[config.mk]
export PLATFORM = ihp-sg13g2
export DESIGN_NAME = mul_arbiter_flat
export DESIGN_NICKNAME = d
export VERILOG_FILES = /design/src/rtl/mul_arbiter_if.sv /design/src/rtl/mul_arbiter.sv /design/src/flat_wrapper.sv
export SDC_FILE = /design/constraint.sdc
export NUM_CORES = 1
export LEC_CHECK = 0
export BUFFER_PORTS_ARGS = -buffer_cell sg13g2_buf_2
export CAP_MARGIN = 15
export CORE_ASPECT_RATIO = 0.5
export CORE_MARGIN = 30
export CORE_UTILIZATION = 29
export DETAILED_ROUTE_END_ITERATION = 8
export GPL_ROUTABILITY_DRIVEN = 0
export MAX_ROUTING_LAYER = Metal4
export PLACE_DENSITY_LB_ADDON = 0.2
export SETUP_SLACK_MARGIN = 0.02
export SLEW_MARGIN = 20
export SYNTH_ARGS = -nofsm -noshare
export SYNTH_HDL_FRONTEND = slang
export SYNTH_SLANG_ARGS = --single-unit
[constraint.sdc]
create_clock -name i_clk -period 2.7 [get_ports i_clk]
set_input_delay 0 -clock i_clk [delete_from_list [all_inputs] [get_ports i_clk]]
set_output_delay 0 -clock i_clk [all_outputs]
set_load 0.005 [all_outputs]
[src/rtl/mul_arbiter_if.sv]
// Bundle of request, multiplier and response signals shared by mul_arbiter and its environment.
// The slave modport is the arbiter's view; master is the surrounding logic.
interface mul_arbiter_if #(
  parameter int unsigned WIDTH = 64
);
  logic               req0_valid;
  logic               req0_ready;
  logic [WIDTH-1:0]   req0_a;
  logic [WIDTH-1:0]   req0_b;
  logic               req1_valid;
  logic               req1_ready;
  logic [WIDTH-1:0]   req1_a;
  logic [WIDTH-1:0]   req1_b;
  logic [WIDTH-1:0]   mul_a;
  logic [WIDTH-1:0]   mul_b;
  logic [2*WIDTH-1:0] mul_prod;
  logic               mul_ovf;
  logic               rsp_valid;
  logic               rsp_ready;
  logic               rsp_id;
  logic [2*WIDTH-1:0] rsp_prod;
  logic               rsp_ovf;
  logic               busy;
  logic [31:0]        ops_done;

  modport slave (
    input  req0_valid, req0_a, req0_b, req1_valid, req1_a, req1_b, mul_prod, mul_ovf, rsp_ready,
    output req0_ready, req1_ready, mul_a, mul_b, rsp_valid, rsp_id, rsp_prod, rsp_ovf, busy,
           ops_done
  );

  modport master (
    output req0_valid, req0_a, req0_b, req1_valid, req1_a, req1_b, mul_prod, mul_ovf, rsp_ready,
    input  req0_ready, req1_ready, mul_a, mul_b, rsp_valid, rsp_id, rsp_prod, rsp_ovf, busy,
           ops_done
  );
endinterface

[src/rtl/mul_arbiter.sv]
// Round-robin arbiter sharing one multiplier between two requesters; operands are held for
// MUL_LAT cycles, then product/overflow are captured and returned tagged with the requester id.
module mul_arbiter #(
  parameter int unsigned WIDTH   = 64,
  parameter int unsigned MUL_LAT = 1
) (
  input  logic         i_clk,
  input  logic         i_rst,
  mul_arbiter_if.slave io_bus
);

  if (MUL_LAT < 1 || MUL_LAT > 15) begin : g_lat_check
    $error("mul_arbiter: MUL_LAT must be within 1..15");
  end

  typedef enum logic [1:0] {StIdle, StBusy, StDone} state_e;

  state_e             r_state;
  logic               r_last_grant;
  logic [3:0]         r_lat_cnt;
  logic [WIDTH-1:0]   r_mul_a;
  logic [WIDTH-1:0]   r_mul_b;
  logic [2*WIDTH-1:0] r_rsp_prod;
  logic               r_rsp_id;
  logic               r_rsp_ovf;
  logic               r_rsp_valid;
  logic [31:0]        r_ops_done;

  logic w_any_valid;
  logic w_grant_id;
  logic w_accept;

  // With both requesters valid, the one not granted last time wins.
  always_comb begin
    w_any_valid = io_bus.req0_valid | io_bus.req1_valid;
    w_grant_id  = (io_bus.req0_valid && io_bus.req1_valid) ? ~r_last_grant : io_bus.req1_valid;
    w_accept    = (r_state == StIdle) && !i_rst && w_any_valid;
  end

  assign io_bus.req0_ready = w_accept && !w_grant_id;
  assign io_bus.req1_ready = w_accept && w_grant_id;

  always_ff @(posedge i_clk) begin
    if (i_rst) begin
      r_state      <= StIdle;
      r_last_grant <= 1'b1;
      r_lat_cnt    <= '0;
      r_mul_a      <= '0;
      r_mul_b      <= '0;
      r_rsp_prod   <= '0;
      r_rsp_id     <= 1'b0;
      r_rsp_ovf    <= 1'b0;
      r_rsp_valid  <= 1'b0;
      r_ops_done   <= '0;
    end else begin
      unique case (r_state)
        StIdle: begin
          if (w_accept) begin
            r_mul_a      <= w_grant_id ? io_bus.req1_a : io_bus.req0_a;
            r_mul_b      <= w_grant_id ? io_bus.req1_b : io_bus.req0_b;
            r_rsp_id     <= w_grant_id;
            r_last_grant <= w_grant_id;
            r_lat_cnt    <= 4'(MUL_LAT);
            r_state      <= StBusy;
          end
        end
        StBusy: begin
          r_lat_cnt <= r_lat_cnt - 4'd1;
          // Operands have been stable for MUL_LAT cycles at this edge.
          if (r_lat_cnt == 4'd1) begin
            r_rsp_prod  <= io_bus.mul_prod;
            r_rsp_ovf   <= io_bus.mul_ovf;
            r_rsp_valid <= 1'b1;
            r_state     <= StDone;
          end
        end
        StDone: begin
          if (io_bus.rsp_ready) begin
            r_rsp_valid <= 1'b0;
            r_ops_done  <= r_ops_done + 32'd1;
            r_state     <= StIdle;
          end
        end
        default: r_state <= StIdle;
      endcase
    end
  end

  assign io_bus.mul_a     = r_mul_a;
  assign io_bus.mul_b     = r_mul_b;
  assign io_bus.rsp_valid = r_rsp_valid;
  assign io_bus.rsp_id    = r_rsp_id;
  assign io_bus.rsp_prod  = r_rsp_prod;
  assign io_bus.rsp_ovf   = r_rsp_ovf;
  assign io_bus.busy      = (r_state != StIdle);
  assign io_bus.ops_done  = r_ops_done;

endmodule

[src/flat_wrapper.sv]
// flat-port wrapper written by rule: the top's interface ports become plain ports
module mul_arbiter_flat 
#(
  parameter int unsigned WIDTH   = 64,
  parameter int unsigned MUL_LAT = 1
)
  (i_clk, i_rst, io_bus_req0_valid, io_bus_req0_a, io_bus_req0_b, io_bus_req1_valid, io_bus_req1_a, io_bus_req1_b, io_bus_mul_prod, io_bus_mul_ovf, io_bus_rsp_ready, io_bus_req0_ready, io_bus_req1_ready, io_bus_mul_a, io_bus_mul_b, io_bus_rsp_valid, io_bus_rsp_id, io_bus_rsp_prod, io_bus_rsp_ovf, io_bus_busy, io_bus_ops_done);
  mul_arbiter_if #(.WIDTH(WIDTH)) io_bus_i ();
  input  logic i_clk;
  input  logic i_rst;
  input wire logic [$bits(io_bus_i.req0_valid)-1:0] io_bus_req0_valid;
  input wire logic [$bits(io_bus_i.req0_a)-1:0] io_bus_req0_a;
  input wire logic [$bits(io_bus_i.req0_b)-1:0] io_bus_req0_b;
  input wire logic [$bits(io_bus_i.req1_valid)-1:0] io_bus_req1_valid;
  input wire logic [$bits(io_bus_i.req1_a)-1:0] io_bus_req1_a;
  input wire logic [$bits(io_bus_i.req1_b)-1:0] io_bus_req1_b;
  input wire logic [$bits(io_bus_i.mul_prod)-1:0] io_bus_mul_prod;
  input wire logic [$bits(io_bus_i.mul_ovf)-1:0] io_bus_mul_ovf;
  input wire logic [$bits(io_bus_i.rsp_ready)-1:0] io_bus_rsp_ready;
  output wire logic [$bits(io_bus_i.req0_ready)-1:0] io_bus_req0_ready;
  output wire logic [$bits(io_bus_i.req1_ready)-1:0] io_bus_req1_ready;
  output wire logic [$bits(io_bus_i.mul_a)-1:0] io_bus_mul_a;
  output wire logic [$bits(io_bus_i.mul_b)-1:0] io_bus_mul_b;
  output wire logic [$bits(io_bus_i.rsp_valid)-1:0] io_bus_rsp_valid;
  output wire logic [$bits(io_bus_i.rsp_id)-1:0] io_bus_rsp_id;
  output wire logic [$bits(io_bus_i.rsp_prod)-1:0] io_bus_rsp_prod;
  output wire logic [$bits(io_bus_i.rsp_ovf)-1:0] io_bus_rsp_ovf;
  output wire logic [$bits(io_bus_i.busy)-1:0] io_bus_busy;
  output wire logic [$bits(io_bus_i.ops_done)-1:0] io_bus_ops_done;
  assign io_bus_i.req0_valid = io_bus_req0_valid;
  assign io_bus_i.req0_a = io_bus_req0_a;
  assign io_bus_i.req0_b = io_bus_req0_b;
  assign io_bus_i.req1_valid = io_bus_req1_valid;
  assign io_bus_i.req1_a = io_bus_req1_a;
  assign io_bus_i.req1_b = io_bus_req1_b;
  assign io_bus_i.mul_prod = io_bus_mul_prod;
  assign io_bus_i.mul_ovf = io_bus_mul_ovf;
  assign io_bus_i.rsp_ready = io_bus_rsp_ready;
  assign io_bus_req0_ready = io_bus_i.req0_ready;
  assign io_bus_req1_ready = io_bus_i.req1_ready;
  assign io_bus_mul_a = io_bus_i.mul_a;
  assign io_bus_mul_b = io_bus_i.mul_b;
  assign io_bus_rsp_valid = io_bus_i.rsp_valid;
  assign io_bus_rsp_id = io_bus_i.rsp_id;
  assign io_bus_rsp_prod = io_bus_i.rsp_prod;
  assign io_bus_rsp_ovf = io_bus_i.rsp_ovf;
  assign io_bus_busy = io_bus_i.busy;
  assign io_bus_ops_done = io_bus_i.ops_done;
  mul_arbiter #(.WIDTH(WIDTH), .MUL_LAT(MUL_LAT)) u_core (.i_clk(i_clk), .i_rst(i_rst), .io_bus(io_bus_i));
endmodule
[ihp-sg13g2_excerpts/config.mk]
# Some lines of ihp-sg13g2/config.mk
# The design's config.mk overrides what is set with ?=.
export DONT_USE_CELLS += \
sg13g2_lgcp_1 \
sg13g2_sighold \
sg13g2_slgcp_1 \
sg13g2_dfrbp_2
export IO_PLACER_V ?= Metal2
export IO_PLACER_H ?= Metal3
export CORE_MARGIN ?= 17.5
export PLACE_DENSITY ?= 0.65
export MIN_ROUTING_LAYER    ?= Metal2
export MAX_ROUTING_LAYER    ?= Metal5
[ihp-sg13g2_excerpts/tech.lef]
# Some lines of ihp-sg13g2/lef/sg13g2_tech.lef
LAYER Metal1
  TYPE ROUTING ;
  DIRECTION HORIZONTAL ;
  PITCH 0.42 ;
  WIDTH 0.16 ;
END Metal1
LAYER Metal2
  TYPE ROUTING ;
  DIRECTION VERTICAL ;
  PITCH 0.48 ;
  WIDTH 0.20 ;
END Metal2
LAYER Metal3
  TYPE ROUTING ;
  DIRECTION HORIZONTAL ;
  PITCH 0.42 ;
  WIDTH 0.20 ;
END Metal3
LAYER Metal4
  TYPE ROUTING ;
  DIRECTION VERTICAL ;
  PITCH 0.48 ;
  WIDTH 0.20 ;
END Metal4
LAYER Metal5
  TYPE ROUTING ;
  DIRECTION HORIZONTAL ;
  PITCH 0.42 ;
  WIDTH 0.20 ;
END Metal5
# Some lines of ihp-sg13g2/lef/sg13g2_stdcell.lef
SITE CoreSite
  CLASS CORE ;
  SIZE 0.48 BY 3.78 ;
END CoreSite
[ihp-sg13g2_excerpts/setRC.tcl]
# Some lines of ihp-sg13g2/setRC.tcl
# kohm/um and pF/um, for estimates until the routed wires are extracted.
set_layer_rc -layer Metal2 -resistance 2.53519E-03 -capacitance 1.69121E-04
set_layer_rc -layer Metal3 -resistance 1.54329E-03 -capacitance 1.82832E-04
set_layer_rc -layer Metal4 -resistance 6.31424E-04 -capacitance 1.66454E-04
set_layer_rc -layer Metal5 -resistance 6.84051E-04 -capacitance 8.57431E-05
set_wire_rc -signal -resistance 2.07259E-03 -capacitance 1.73072E-04
set_wire_rc -clock -resistance 2.48603E-03 -capacitance 1.44812E-04
[ihp-sg13g2_excerpts/cells.lib]
/* Parts of the Liberty data used for synthesis and timing (excerpt, values as in the source). It
   holds, for a selection of cell families, the type with the most total area after synthesis (run
   1). It also covers part of the worst setup path after synthesis (run 1). Delay tables are given
   for some arcs of that path. Of an arc's conditions, only those that set its delay on the path are
   kept. Other cells, attributes and tables are omitted. */
/* ihp-sg13g2/lib/sg13g2_stdcell_typ_1p20V_25C.lib */
library (sg13g2_stdcell_typ_1p20V_25C) {
  delay_model : table_lookup;
  capacitive_load_unit (1,pf);
  leakage_power_unit : "1pW";
  time_unit : "1ns";
  voltage_unit : "1V";
  nom_temperature : 25;
  nom_voltage : 1.2;
  operating_conditions (sg13g2_stdcell_typ_1p20V_25C) {
    process : 1;
    temperature : 25;
    voltage : 1.2;
  }
  lu_table_template (TIMING_DELAY_7x7ds1) {
    variable_1 : input_net_transition;
    variable_2 : total_output_net_capacitance;
  }
  cell (sg13g2_a21oi_1) {
    area : 9.072;
    cell_leakage_power : 114.477;
    pin (Y) {
      direction : "output";
      function : "!((A1*A2)+B1)";
      max_capacitance : 0.3;
    }
    pin (A1) {
      direction : "input";
      capacitance : 0.00301392;
    }
    pin (A2) {
      direction : "input";
      capacitance : 0.00304949;
    }
    pin (B1) {
      direction : "input";
      capacitance : 0.00287829;
    }
  }
  cell (sg13g2_and3_1) {
    area : 12.7008;
    cell_leakage_power : 146.662;
    pin (X) {
      direction : "output";
      function : "(A*B*C)";
      max_capacitance : 0.3;
    }
    pin (A) {
      direction : "input";
      capacitance : 0.00253572;
    }
    pin (B) {
      direction : "input";
      capacitance : 0.00251441;
    }
    pin (C) {
      direction : "input";
      capacitance : 0.00252248;
    }
  }
  cell (sg13g2_buf_4) {
    area : 14.5152;
    pin (X) {
      direction : "output";
      function : "A";
      max_capacitance : 1.2;
      timing () {
        related_pin : "A";
        timing_sense : positive_unate;
        timing_type : combinational;
        cell_fall (TIMING_DELAY_7x7ds1) {
          index_1 ("0.0186, 0.0966, 0.174, 0.3294, 0.6408, 1.263, 2.5074");
          index_2 ("0.001, 0.0936, 0.156, 0.2592, 0.432, 0.72, 1.2");
          values ( \
            "0.0624446, 0.126646, 0.162059, 0.219971, 0.3164, 0.47678, 0.744084", \
            "0.0998451, 0.165055, 0.200625, 0.258456, 0.354944, 0.515315, 0.782426", \
            "0.124525, 0.191821, 0.227359, 0.285247, 0.381483, 0.541902, 0.809068", \
            "0.159644, 0.231784, 0.267445, 0.325087, 0.421314, 0.581694, 0.848629", \
            "0.206049, 0.287523, 0.324136, 0.381138, 0.476863, 0.636349, 0.903047", \
            "0.260422, 0.356317, 0.393672, 0.451581, 0.546171, 0.704788, 0.970741", \
            "0.316414, 0.433542, 0.476436, 0.536923, 0.632485, 0.792146, 1.05667" \
          );
        }
      }
    }
    pin (A) {
      direction : "input";
      capacitance : 0.00370215;
    }
  }
  cell (sg13g2_dfrbpq_1) {
    area : 48.9888;
    cell_leakage_power : 510.516;
    pin (Q) {
      direction : "output";
      function : "IQ";
      max_capacitance : 0.3;
    }
    pin (CLK) {
      direction : "input";
      capacitance : 0.00276968;
    }
    pin (D) {
      direction : "input";
      capacitance : 0.00141962;
    }
    pin (RESET_B) {
      direction : "input";
      capacitance : 0.00508666;
    }
    ff (IQ,IQN) {
      clear : "RESET_B'";
      clocked_on : "CLK";
      next_state : "D";
    }
  }
  cell (sg13g2_mux2_1) {
    area : 18.144;
    pin (X) {
      direction : "output";
      function : "(!S*A0)+(S*A1)";
      max_capacitance : 0.3;
      timing () {
        related_pin : "S";
        timing_sense : negative_unate;
        timing_type : combinational;
        when : "(A0 * !A1)";
        cell_fall (TIMING_DELAY_7x7ds1) {
          index_1 ("0.0186, 0.0966, 0.174, 0.3294, 0.6408, 1.263, 2.5074");
          index_2 ("0.001, 0.0234, 0.039, 0.0648, 0.108, 0.18, 0.3");
          values ( \
            "0.138607, 0.204684, 0.240811, 0.299048, 0.395457, 0.555442, 0.821987", \
            "0.171992, 0.237997, 0.274246, 0.332492, 0.428918, 0.58914, 0.855724", \
            "0.193266, 0.259153, 0.295551, 0.353757, 0.450214, 0.610351, 0.876965", \
            "0.223782, 0.289763, 0.326061, 0.384371, 0.480781, 0.640974, 0.90745", \
            "0.268417, 0.334422, 0.370815, 0.429111, 0.525507, 0.685743, 0.952196", \
            "0.330238, 0.396961, 0.433315, 0.491585, 0.588106, 0.748273, 1.01484", \
            "0.412935, 0.481315, 0.517845, 0.576458, 0.672935, 0.833431, 1.0999" \
          );
        }
      }
    }
    pin (A0) {
      direction : "input";
      capacitance : 0.00278055;
    }
    pin (A1) {
      direction : "input";
      capacitance : 0.00288461;
    }
    pin (S) {
      direction : "input";
      capacitance : 0.00505031;
    }
  }
  cell (sg13g2_nand2_1) {
    area : 7.2576;
    cell_leakage_power : 81.2456;
    pin (Y) {
      direction : "output";
      function : "!(A*B)";
      max_capacitance : 0.3;
    }
    pin (A) {
      direction : "input";
      capacitance : 0.00288593;
    }
    pin (B) {
      direction : "input";
      capacitance : 0.00297812;
    }
  }
  cell (sg13g2_nor3_1) {
    area : 9.072;
    cell_leakage_power : 95.0841;
    pin (Y) {
      direction : "output";
      function : "!(A+B+C)";
      max_capacitance : 0.3;
    }
    pin (A) {
      direction : "input";
      capacitance : 0.00301098;
    }
    pin (B) {
      direction : "input";
      capacitance : 0.00302226;
    }
    pin (C) {
      direction : "input";
      capacitance : 0.00289876;
    }
  }
  cell (sg13g2_nor4_2) {
    area : 21.7728;
    pin (Y) {
      direction : "output";
      function : "!(A+B+C+D)";
      max_capacitance : 0.6;
      timing () {
        related_pin : "C";
        timing_sense : negative_unate;
        timing_type : combinational;
        cell_rise (TIMING_DELAY_7x7ds1) {
          index_1 ("0.0186, 0.0966, 0.174, 0.3294, 0.6408, 1.263, 2.5074");
          index_2 ("0.001, 0.0468, 0.078, 0.1296, 0.216, 0.36, 0.6");
          values ( \
            "0.0914896, 0.366506, 0.550948, 0.855455, 1.36546, 2.2153, 3.6316", \
            "0.115165, 0.392629, 0.577629, 0.883228, 1.39341, 2.24354, 3.6603", \
            "0.13108, 0.416917, 0.602156, 0.908036, 1.41844, 2.26848, 3.6865", \
            "0.153907, 0.466131, 0.653109, 0.959166, 1.47017, 2.32141, 3.73868", \
            "0.184139, 0.555214, 0.753106, 1.06475, 1.57717, 2.42881, 3.84633", \
            "0.230443, 0.693614, 0.92144, 1.25852, 1.78741, 2.64101, 4.05772", \
            "0.308915, 0.898428, 1.17894, 1.57503, 2.16212, 3.05847, 4.48963" \
          );
        }
      }
    }
    pin (A) {
      direction : "input";
      capacitance : 0.00575888;
    }
    pin (B) {
      direction : "input";
      capacitance : 0.00571716;
    }
    pin (C) {
      direction : "input";
      capacitance : 0.00567206;
    }
    pin (D) {
      direction : "input";
      capacitance : 0.00553397;
    }
  }
}
# --- Use of the excerpt's cells after synthesis (run 1) ---
synth_cells_by_type:
  columns: ["lib_cell", "count", "total_area_um2"]
  rows:
  - ["dfrbpq_1", 298, 14598.7]
  - ["a21oi_1", 270, 2449.4]
  - ["nor3_1", 265, 2404.1]
  - ["nand2_1", 275, 1995.8]
  - ["and3_1", 129, 1638.4]
  - ["mux2_1", 21, 381.0]
  - ["buf_4", 22, 319.3]
  - ["nor4_2", 4, 87.1]
  - ["other types (23)", 541, 4369.0]
  - ["total", 1825, 28242.9]

# --- Slew, load and delay along the worst setup path after synthesis (run 1) ---
# Ideal clock, no wire load.
synth_path_start:
  path_kind: "register -> register"
  launch_clk_at_ns: 0.0000
synth_arcs:
  columns: ["lib_cell", "pins", "edges", "input_transition_ns", "load_pF", "cell_delay_ns"]
  rows:
  - ["dfrbpq_1", "CLK -> Q", "rise -> fall", 0.0000, 0.0084, 0.1635]
  - ["buf_8", "A -> X", "fall -> fall", 0.0358, 0.0234, 0.0792]
  - ["nand3b_1", "A_N -> Y", "fall -> fall", 0.0249, 0.0036, 0.0944]
  - ["buf_4", "A -> X", "fall -> fall", 0.0598, 0.0177, 0.0938]
  - ["or4_1", "C -> X", "fall -> fall", 0.0298, 0.0036, 0.1798]
  - ["buf_4", "A -> X", "fall -> fall", 0.0443, 0.0258, 0.0921]
  - ["buf_16", "A -> X", "fall -> fall", 0.0352, 0.0515, 0.0800]
  - ["nor4_2", "C -> Y", "fall -> rise", 0.0261, 0.0051, 0.1184]
  - ["mux2_1", "S -> X", "rise -> fall", 0.1110, 0.0014, 0.1772]
synth_capture:
  t_arrival_ns: 1.0783
  required_ns: 2.5782
  slack_ns: 1.4999

==> metrics.md, run 1 <==
| Metric | Value |
|---|---|
| Max cap viols | `0` |
| Crit path kind | `reg2reg` |
| Total track usage | `between 10% and 20%` |
| PD cells | `around 290 nW/um^2` |
| Final ANT Viol Nets | `0` |
| DR vias | `16550` |
| Final setup fails | `0` |
| Hold depth | `5` |
| Sw Share | `19.72%` |
| Clock group share of total power | `roughly 33%` |
| FF-to-FF Start | `u_core.r_state[1]` |
| Min-delay src | `io_bus_req0_a[18]` |
| Clock latency on the worst-skew pair | `about 270 ps` |
| P&R area growth vs syn | `52.24%` |
| R2R Path End | `u_core.io_bus.mul_a[56]` |
| Fin crit period | `1955 ps` |
| Crit path from | `u_core.r_state[1]` |
| Final Net Count | `3563` |
| R2r worst-path depth | `8` |
| Top post-synthesis cells by area | `dfrbpq_1 52%, a21oi_1 8.7%, nor3_1 8.5%` |
| FMAX | `roughly 0.51 GHz` |
| Combinational share of power | `15.0%` |
| Setup TNS | `0 ps` |
| Initial antenna violation count | `0` |
| First-pass GRT wire length | `134100 um` |
| Worst path required time | `between 2000 and 3000 ps` |
| Fraction of layout cells with a size suffix above 1 | `23.76%` |
| Core footprint | `between 90000 and 100000 um^2` |
| Drt first pass iters | `5` |
| P_int | `roughly 10 mW` |
| Highest metal used | `Metal4` |
| Unique cell type count in the Yosys netlist | `31` |
| Via/cell ratio | `around 5.2` |
| Main synth FF type | `dfrbpq_1` |
| WL Metal2 | `approximately 58000 um` |
| Period utilisation layout | `slightly above 70%` |
| Num rows | `58` |
| CTS Buf Count | `47` |
| Routed wl Metal3 | `32870 um` |
| Detailed Place HPWL | `just under 80000 um` |
| Tapcells | `0` |
| Post-synth top area share | `between 50% and 60%` |
| Mapped Cells | `about 1800` |
| Post-Syn Area | `around 28000 um^2` |
| Max-slew violations | `0` |
| CTS tree | `built` |
| Seq/Total Area, Yosys | `51.69%` |
| Largest net degree at the start of global routing | `9` |
| Grt ovf | `0` |
| Worst Skew | `about 5.5 ps` |
| Initial Util | `29.24%` |
| WHS Endpoint | `u_core.io_bus.mul_a[18]` |
| Worst EP arrival | `between 2000 and 2500 ps` |
| CP startpoint kind | `flop` |
| Max IR drop VDD | `7.824 mV` |
| Setup bufs post-CTS | `0` |
| Remaining DRCs | `0` |
| Die area | `140700 um^2` |
| Warnings from Yosys | `1` |
| Least-Margin Pin Slew | `roughly 430 ps` |
| Die Width | `501.3 um` |
| Clock sink total | `around 300` |
| H-Tree Depth | `3` |
| Syn_area_per_cell | `between 15 and 20 um^2` |
| Slew HR | `about 83%` |
| Psw | `~2.5 mW` |
| Buffers on Ports | `a little under 700` |
| Synth area leader | `dfrbpq_1` |
| Max-fanout violation count | `0` |
| Leakage power | `3619 nW` |
| Final instance area | `43000 um^2` |
| Reg2reg setup slack | `roughly 740 ps` |
| Final hold vios | `0` |
| Metal4 wire length | `3226 um` |
| Worst-path clk slew | `20 ps` |
| Drt wl/cell | `between 20 and 30 um` |
| Sequential share of power | `~52%` |
| Register bit count reported by yosys | `~300` |
| Critical path peak fanout | `8` |
| Top-Level Pins | `between 600 and 700` |
| Max Buffers Root-to-Sink | `3` |
| DR iter-0 viols | `905` |
| HP Class | `in2reg` |
| FILL cells | `just under 6000` |
| Die height | `roughly 280 um` |
| Critical Path End Type | `flop` |
| CTS Root Buffer Type | `buf_16` |
| Placed cell area | `between 30000 and 40000 um^2` |
| RSZ-0062 raised after global routing | `no` |
| Final WL | `~94000 um` |
| Status | `finished, final reports clean` |
| Number of global-route vias before repair | `between 15000 and 20000` |
| ANT cells | `0` |
## sequential cells by signal (all words and copies together) (netlist names)
name / cells
u_core.r_last_grant: 1
u_core.io_bus.ops_done: 32
u_core.io_bus.rsp_prod: 128
u_core.io_bus.mul_a: 64
u_core.r_lat_cnt: 4
u_core.io_bus.rsp_ovf: 1
u_core.r_state: 2
u_core.io_bus.rsp_id: 1
u_core.io_bus.mul_b: 64
u_core.io_bus.rsp_valid: 1
## worst max path at each step
stage	slack [ps]	endpoint	cells after the start
after floorplan	1500	u_core.io_bus.ops_done[23]	8
after global placement	1020	u_core.io_bus.rsp_prod[94]	7
after detailed placement	970	u_core.io_bus.rsp_prod[109]	7
after CTS	660	u_core.io_bus.mul_a[56]	8
after global routing	510	u_core.io_bus.mul_a[56]	8
final	740	u_core.io_bus.mul_a[56]	8
## cell usage in the layout (no fill, tap or decap)
cell           count
a21o_1             2
a21oi_1          270
a22oi_1            1
and2_1             3
and3_1           129
and4_1             2
buf_1            219
buf_16            50
buf_2            693
buf_4              2
dfrbpq_1         298
dlygate4sd3_1    255
inv_1            143
mux2_1            21
nand2_1          275
nand2b_1           4
nand3_1            4
nand3b_1           7
nand4_1            6
nor2_1           167
nor2b_1           16
nor3_1           265
nor3_2             5
nor4_1             9
nor4_2             4
o21ai_1            7
or2_1              4
or3_1              6
or4_1              3
tiehi            298
xnor2_1            6
## Yosys cell counts, types with 3 or more instances
cell type,number
a21oi_1,270
and2_1,3
and3_1,129
buf_1,102
buf_2,26
buf_4,22
buf_8,15
dfrbpq_1,298
inv_1,143
mux2_1,21
nand2_1,275
nand2b_1,4
nand3_1,4
nand3b_1,7
nand4_1,6
nor2_1,167
nor2b_1,16
nor3_1,265
nor3_2,5
nor4_1,9
nor4_2,4
o21ai_1,7
or2_1,4
or3_1,6
or4_1,3
xnor2_1,6
## power by group through the flow
| stage | sequential (mW) | combinational [mW] | clock, mW |
|---|---|---|---|
| after floorplan | 6.62 | 0.819 | 0 |
| after global placement | 6.63 | 1.61 | 0 |
| after detailed placement | 6.64 | 1.62 | 0 |
| after CTS | 6.59 | 1.90 | 4.21 |
| after global routing | 6.62 | 2.09 | 4.37 |
| final | 6.59 | 1.88 | 4.10 |
## through the flow
stage                     setup WS [ps]  total power, mW  hold WS [ps]  util (%)  std cells
after floorplan                    1500            7.438         105.8         -       2122
after global placement             1017            8.244         171.5     37.85       2869
after detailed placement          973.9            8.257         172.8     37.85       2869
after CTS                         659.2            12.70        0.4108     44.44       3170
after global routing              510.1            13.08        0.7624     44.51       3174
final                             744.6            12.57         38.91     44.51       3174
## kinds of logic after synthesis
logic type                Yosys count  share of synthesized area (%)
xor gates and xnor gates            6                         0.3084
AOI/OAI and AO/OA                 280                          9.026
and+or+nand+nor                   909                          28.68
muxes                              21                          1.349
other                               1                        0.02570
DFF                               298                          51.69
buffers and inverters             310                          8.917
## layout make-up
| type | count | area [um^2] | share of cell area [%] |
|---|---|---|---|
| Sequential cell | 298 | 14600 | 33.95 |
| Timing Repair Buffer | 1169 | 12070 | 28.07 |
| Multi-Input combinational cell | 1216 | 11120 | 25.86 |
| Clock buffer | 50 | 2268 | 5.275 |
| Tie cell | 298 | 2163 | 5.030 |
| Inverter | 143 | 778.4 | 1.810 |
## critical path, cell delays in order, from the launching register on
cell and delay [ps]:
dfrbpq_1 240, or2_1 140, or2_1 240, buf_1 230, buf_1 200, buf_1 200, nor3_1 80, dlygate4sd3_1 390
nor3_1 90
## per-layer routing
layer   up-vias  track usage [%]
Metal5        -                -
Metal4        0           0.3034
Metal3      352            10.74
Metal2     7513            23.95
Metal1     8681                -
## what timing repair did
item | in CTS | in global routing
endpoints found under the setup margin | 0 | 0
hold buffers | 251 | 4
hold endpoints to repair | 217 | 4
gates resized for setup | 0 | 0
Power figures use the tool's default switching activity.
==> run 2: changes to the inputs <==
==> constraint.sdc (replaced) <==
create_clock -name i_clk -period 1.7 [get_ports i_clk]
set_input_delay 0 -clock i_clk [delete_from_list [all_inputs] [get_ports i_clk]]
set_output_delay 0 -clock i_clk [all_outputs]
set_load 0.005 [all_outputs]
==> metrics.md, run 2 (synthesized netlist as in run 1, its figures left out) <==
| Metric | Value |
|---|---|
| CTS tree | `built` |
| Top cell family by delay on the critical path | `buffers and inverters` |
| Die area | `140700 um^2 (unchanged)` |
| Number of global-route vias before repair | `17110 (+0.60%)` |
| Final Net Count | `3589 (+0.73%)` |
| Final setup fails | `0 (unchanged)` |
| DR vias | `16580 (+0.21%)` |
| Placed cell area | `36880 um^2 (+0.88%)` |
| R2R Path End | `u_core.io_bus.mul_b[58]` |
| Max IR drop VDD | `8.840 mV (+13%)` |
| Detailed Place HPWL | `76990 um (+0.19%)` |
| Least-Margin Pin Slew | `254.1 ps (-176.5 ps)` |
| CP bufs+invs | `5 (+1)` |
| Max-fanout violation count | `0 (unchanged)` |
| Drt wl/cell | `29.52 um (-0.82%)` |
| Total track usage | `11.62% (+0.032 points)` |
| Top Usage Layer GRT | `Metal2` |
| Leakage power | `3606 nW (-0.36%)` |
| Final hold vios | `0 (unchanged)` |
| Fin crit period | `1565 ps (-390.7 ps)` |
| Worst path max stage delay | `380 ps (about the same)` |
| P&R area growth vs syn | `53.40%` |
| Final ANT Viol Nets | `0 (unchanged)` |
| Crit path kind | `reg2reg` |
| R2r worst-path depth | `9 (+1)` |
| Critical path depth | `9 (+1)` |
| Via/cell ratio | `5.181 (-0.61%)` |
| ANT cells | `0 (unchanged)` |
| Worst-path cell chain | `nand2_1 > buf_8 > buf_1 > buf_2 > buf_1 > and3_1 > nor3_1 > dlygate4sd3_1 > nor3_1` |
| Critical path peak fanout | `8 (unchanged)` |
| Max Buffers Root-to-Sink | `3 (unchanged)` |
| FMAX | `0.6391 GHz (+25%)` |
| Critical Path End Type | `flop` |
| Metal4 GRT Util | `0.1262% (-0.18 points)` |
| Clock sink total | `298 (unchanged)` |
| DR iter-0 viols | `986 (+9.0%)` |
| Fraction of layout cells with a size suffix above 1 | `24.41% (+0.65 points)` |
| Core footprint | `96610 um^2 (unchanged)` |
| Hold depth | `3 (-2)` |
| Worst EP arrival | `1710 ps (-380 ps)` |
| PD cells | `462.4 nW/um^2 (+58%)` |
| Metal3 Track Usage GR | `10.99% (+0.25 points)` |
| Status | `finished, final reports clean` |
| Reg2reg setup slack | `140 ps (-610 ps)` |
| Most frequent cells in the layout | `709 x buf_2, 298 x tiehi, 297 x dfrbpq_1` |
| H-Tree Depth | `3 (unchanged)` |
| Grt ovf | `0 (unchanged)` |
| Max cap viols | `0 (unchanged)` |
| Die height | `280.7 um (unchanged)` |
| Slowest stage cell, crit path | `dlygate4sd3_1` |
| Largest register FFs | `128 (unchanged)` |
| Worst Slack Setup Final | `135.3 ps (-609.3 ps)` |
| Worst-path clk slew | `30 ps (about the same)` |
| FF-to-FF Start | `u_core.r_last_grant` |
| Pre-CTS setup slack | `287.5 ps (-686.4 ps)` |
| HP Class | `in2reg` |
| Top-Level Pins | `684 (unchanged)` |
| Crit path from | `u_core.r_last_grant` |
| Slew HR | `89.86% (+7.0 points)` |
| Drt first pass iters | `4 (-1)` |
| Largest net degree at the start of global routing | `9 (unchanged)` |
| Setup TNS | `0 ps (unchanged)` |
| First-pass GRT wire length | `133900 um (-0.16%)` |
| Worst path required time | `1840 ps (-1000 ps)` |
| RSZ-0062 raised after global routing | `yes` |
| CP startpoint kind | `flop` |
| Initial antenna violation count | `0 (unchanged)` |
| Buffers on Ports | `683 (unchanged)` |
| Worst Skew | `8.372 ps (+2.892 ps)` |
| Initial Util | `29.24% (unchanged)` |
| Remaining DRCs | `0 (unchanged)` |
| Routing usage on Metal2 | `23.92% (-0.033 points)` |
| Commonest non-fill, non-tap cell in the layout | `buf_2` |
| Hold slack | `39.75 ps (+0.8332 ps)` |
| Num rows | `58 (unchanged)` |
| Final WL | `94460 um (about the same)` |
| CTS Root Buffer Type | `buf_16` |
| Max-slew violations | `0 (unchanged)` |
| Setup bufs post-CTS | `0 (unchanged)` |
| Die Width | `501.3 um (unchanged)` |
| Clock latency on the worst-skew pair | `280 ps (about the same)` |
| Crit path to | `u_core.io_bus.mul_b[58]` |
| Final instance area | `43320 um^2 (+0.76%)` |
| Period utilisation layout | `92.04% (+20 points)` |
| Tapcells | `0 (unchanged)` |
| CTS Buf Count | `47 (unchanged)` |
## run 2: layout make-up
class                      instances  area (um^2)
inverter                         143        778.4
tie                              298         2163
timing repair buffer            1195        12400
multi-input combinational       1216        11120
fill                            5932        53280
sequential                       298        14600
clock buffer                      50         2268
## run 2: worst min path at each step
stage / end / from
after floorplan: u_core.io_bus.rsp_ovf / io_bus_mul_ovf
after global placement: u_core.io_bus.rsp_prod[96] / io_bus_mul_prod[96]
after detailed placement: u_core.io_bus.rsp_prod[114] / io_bus_mul_prod[114]
after CTS: u_core.io_bus.mul_a[51] / io_bus_req1_a[51]
after global routing: u_core.io_bus.mul_b[59] / io_bus_req1_b[59]
final: u_core.io_bus.rsp_prod[12] / i_rst
## run 2: tightest hold or removal path, stage by stage
cell and delay [ps]:
buf_2 130, buf_8 120, a21oi_1 30
## run 2: routing by layer
metal   wire length (um)  part of all wire, %  up-vias
Metal4              2256                  2.4        0
Metal3             33300                   35      280
Metal1                 -                    -     8739
Metal5                 0                    0        -
Metal2             58910                   62     7561
## run 2: power breakdown
group | switching [mW] | internal, mW | total (mW)
Combinational | 1.54 | 1.51 | 3.05
Sequential | 0.189 | 10.3 | 10.5
Clock | 2.25 | 4.28 | 6.53
Total | 3.97 | 16.1 | 20.0
## run 2: what timing repair did
action / CTS / global route
endpoints found under the hold margin: 225 / 2
endpoints found under the setup margin: 0 / 13
hold buffers: 252 / 2
resized for setup: 0 / 7
## run 2: through the flow
step / total power [mW] / utilization [%] / std cells
global placement: 13.16 / 38.18 / 2896
global route: 20.82 / 44.85 / 3200
floorplan: 11.81 / - / 2122
CTS: 20.21 / 44.79 / 3198
finish: 20.03 / 44.85 / 3200
detailed placement: 13.18 / 38.18 / 2896
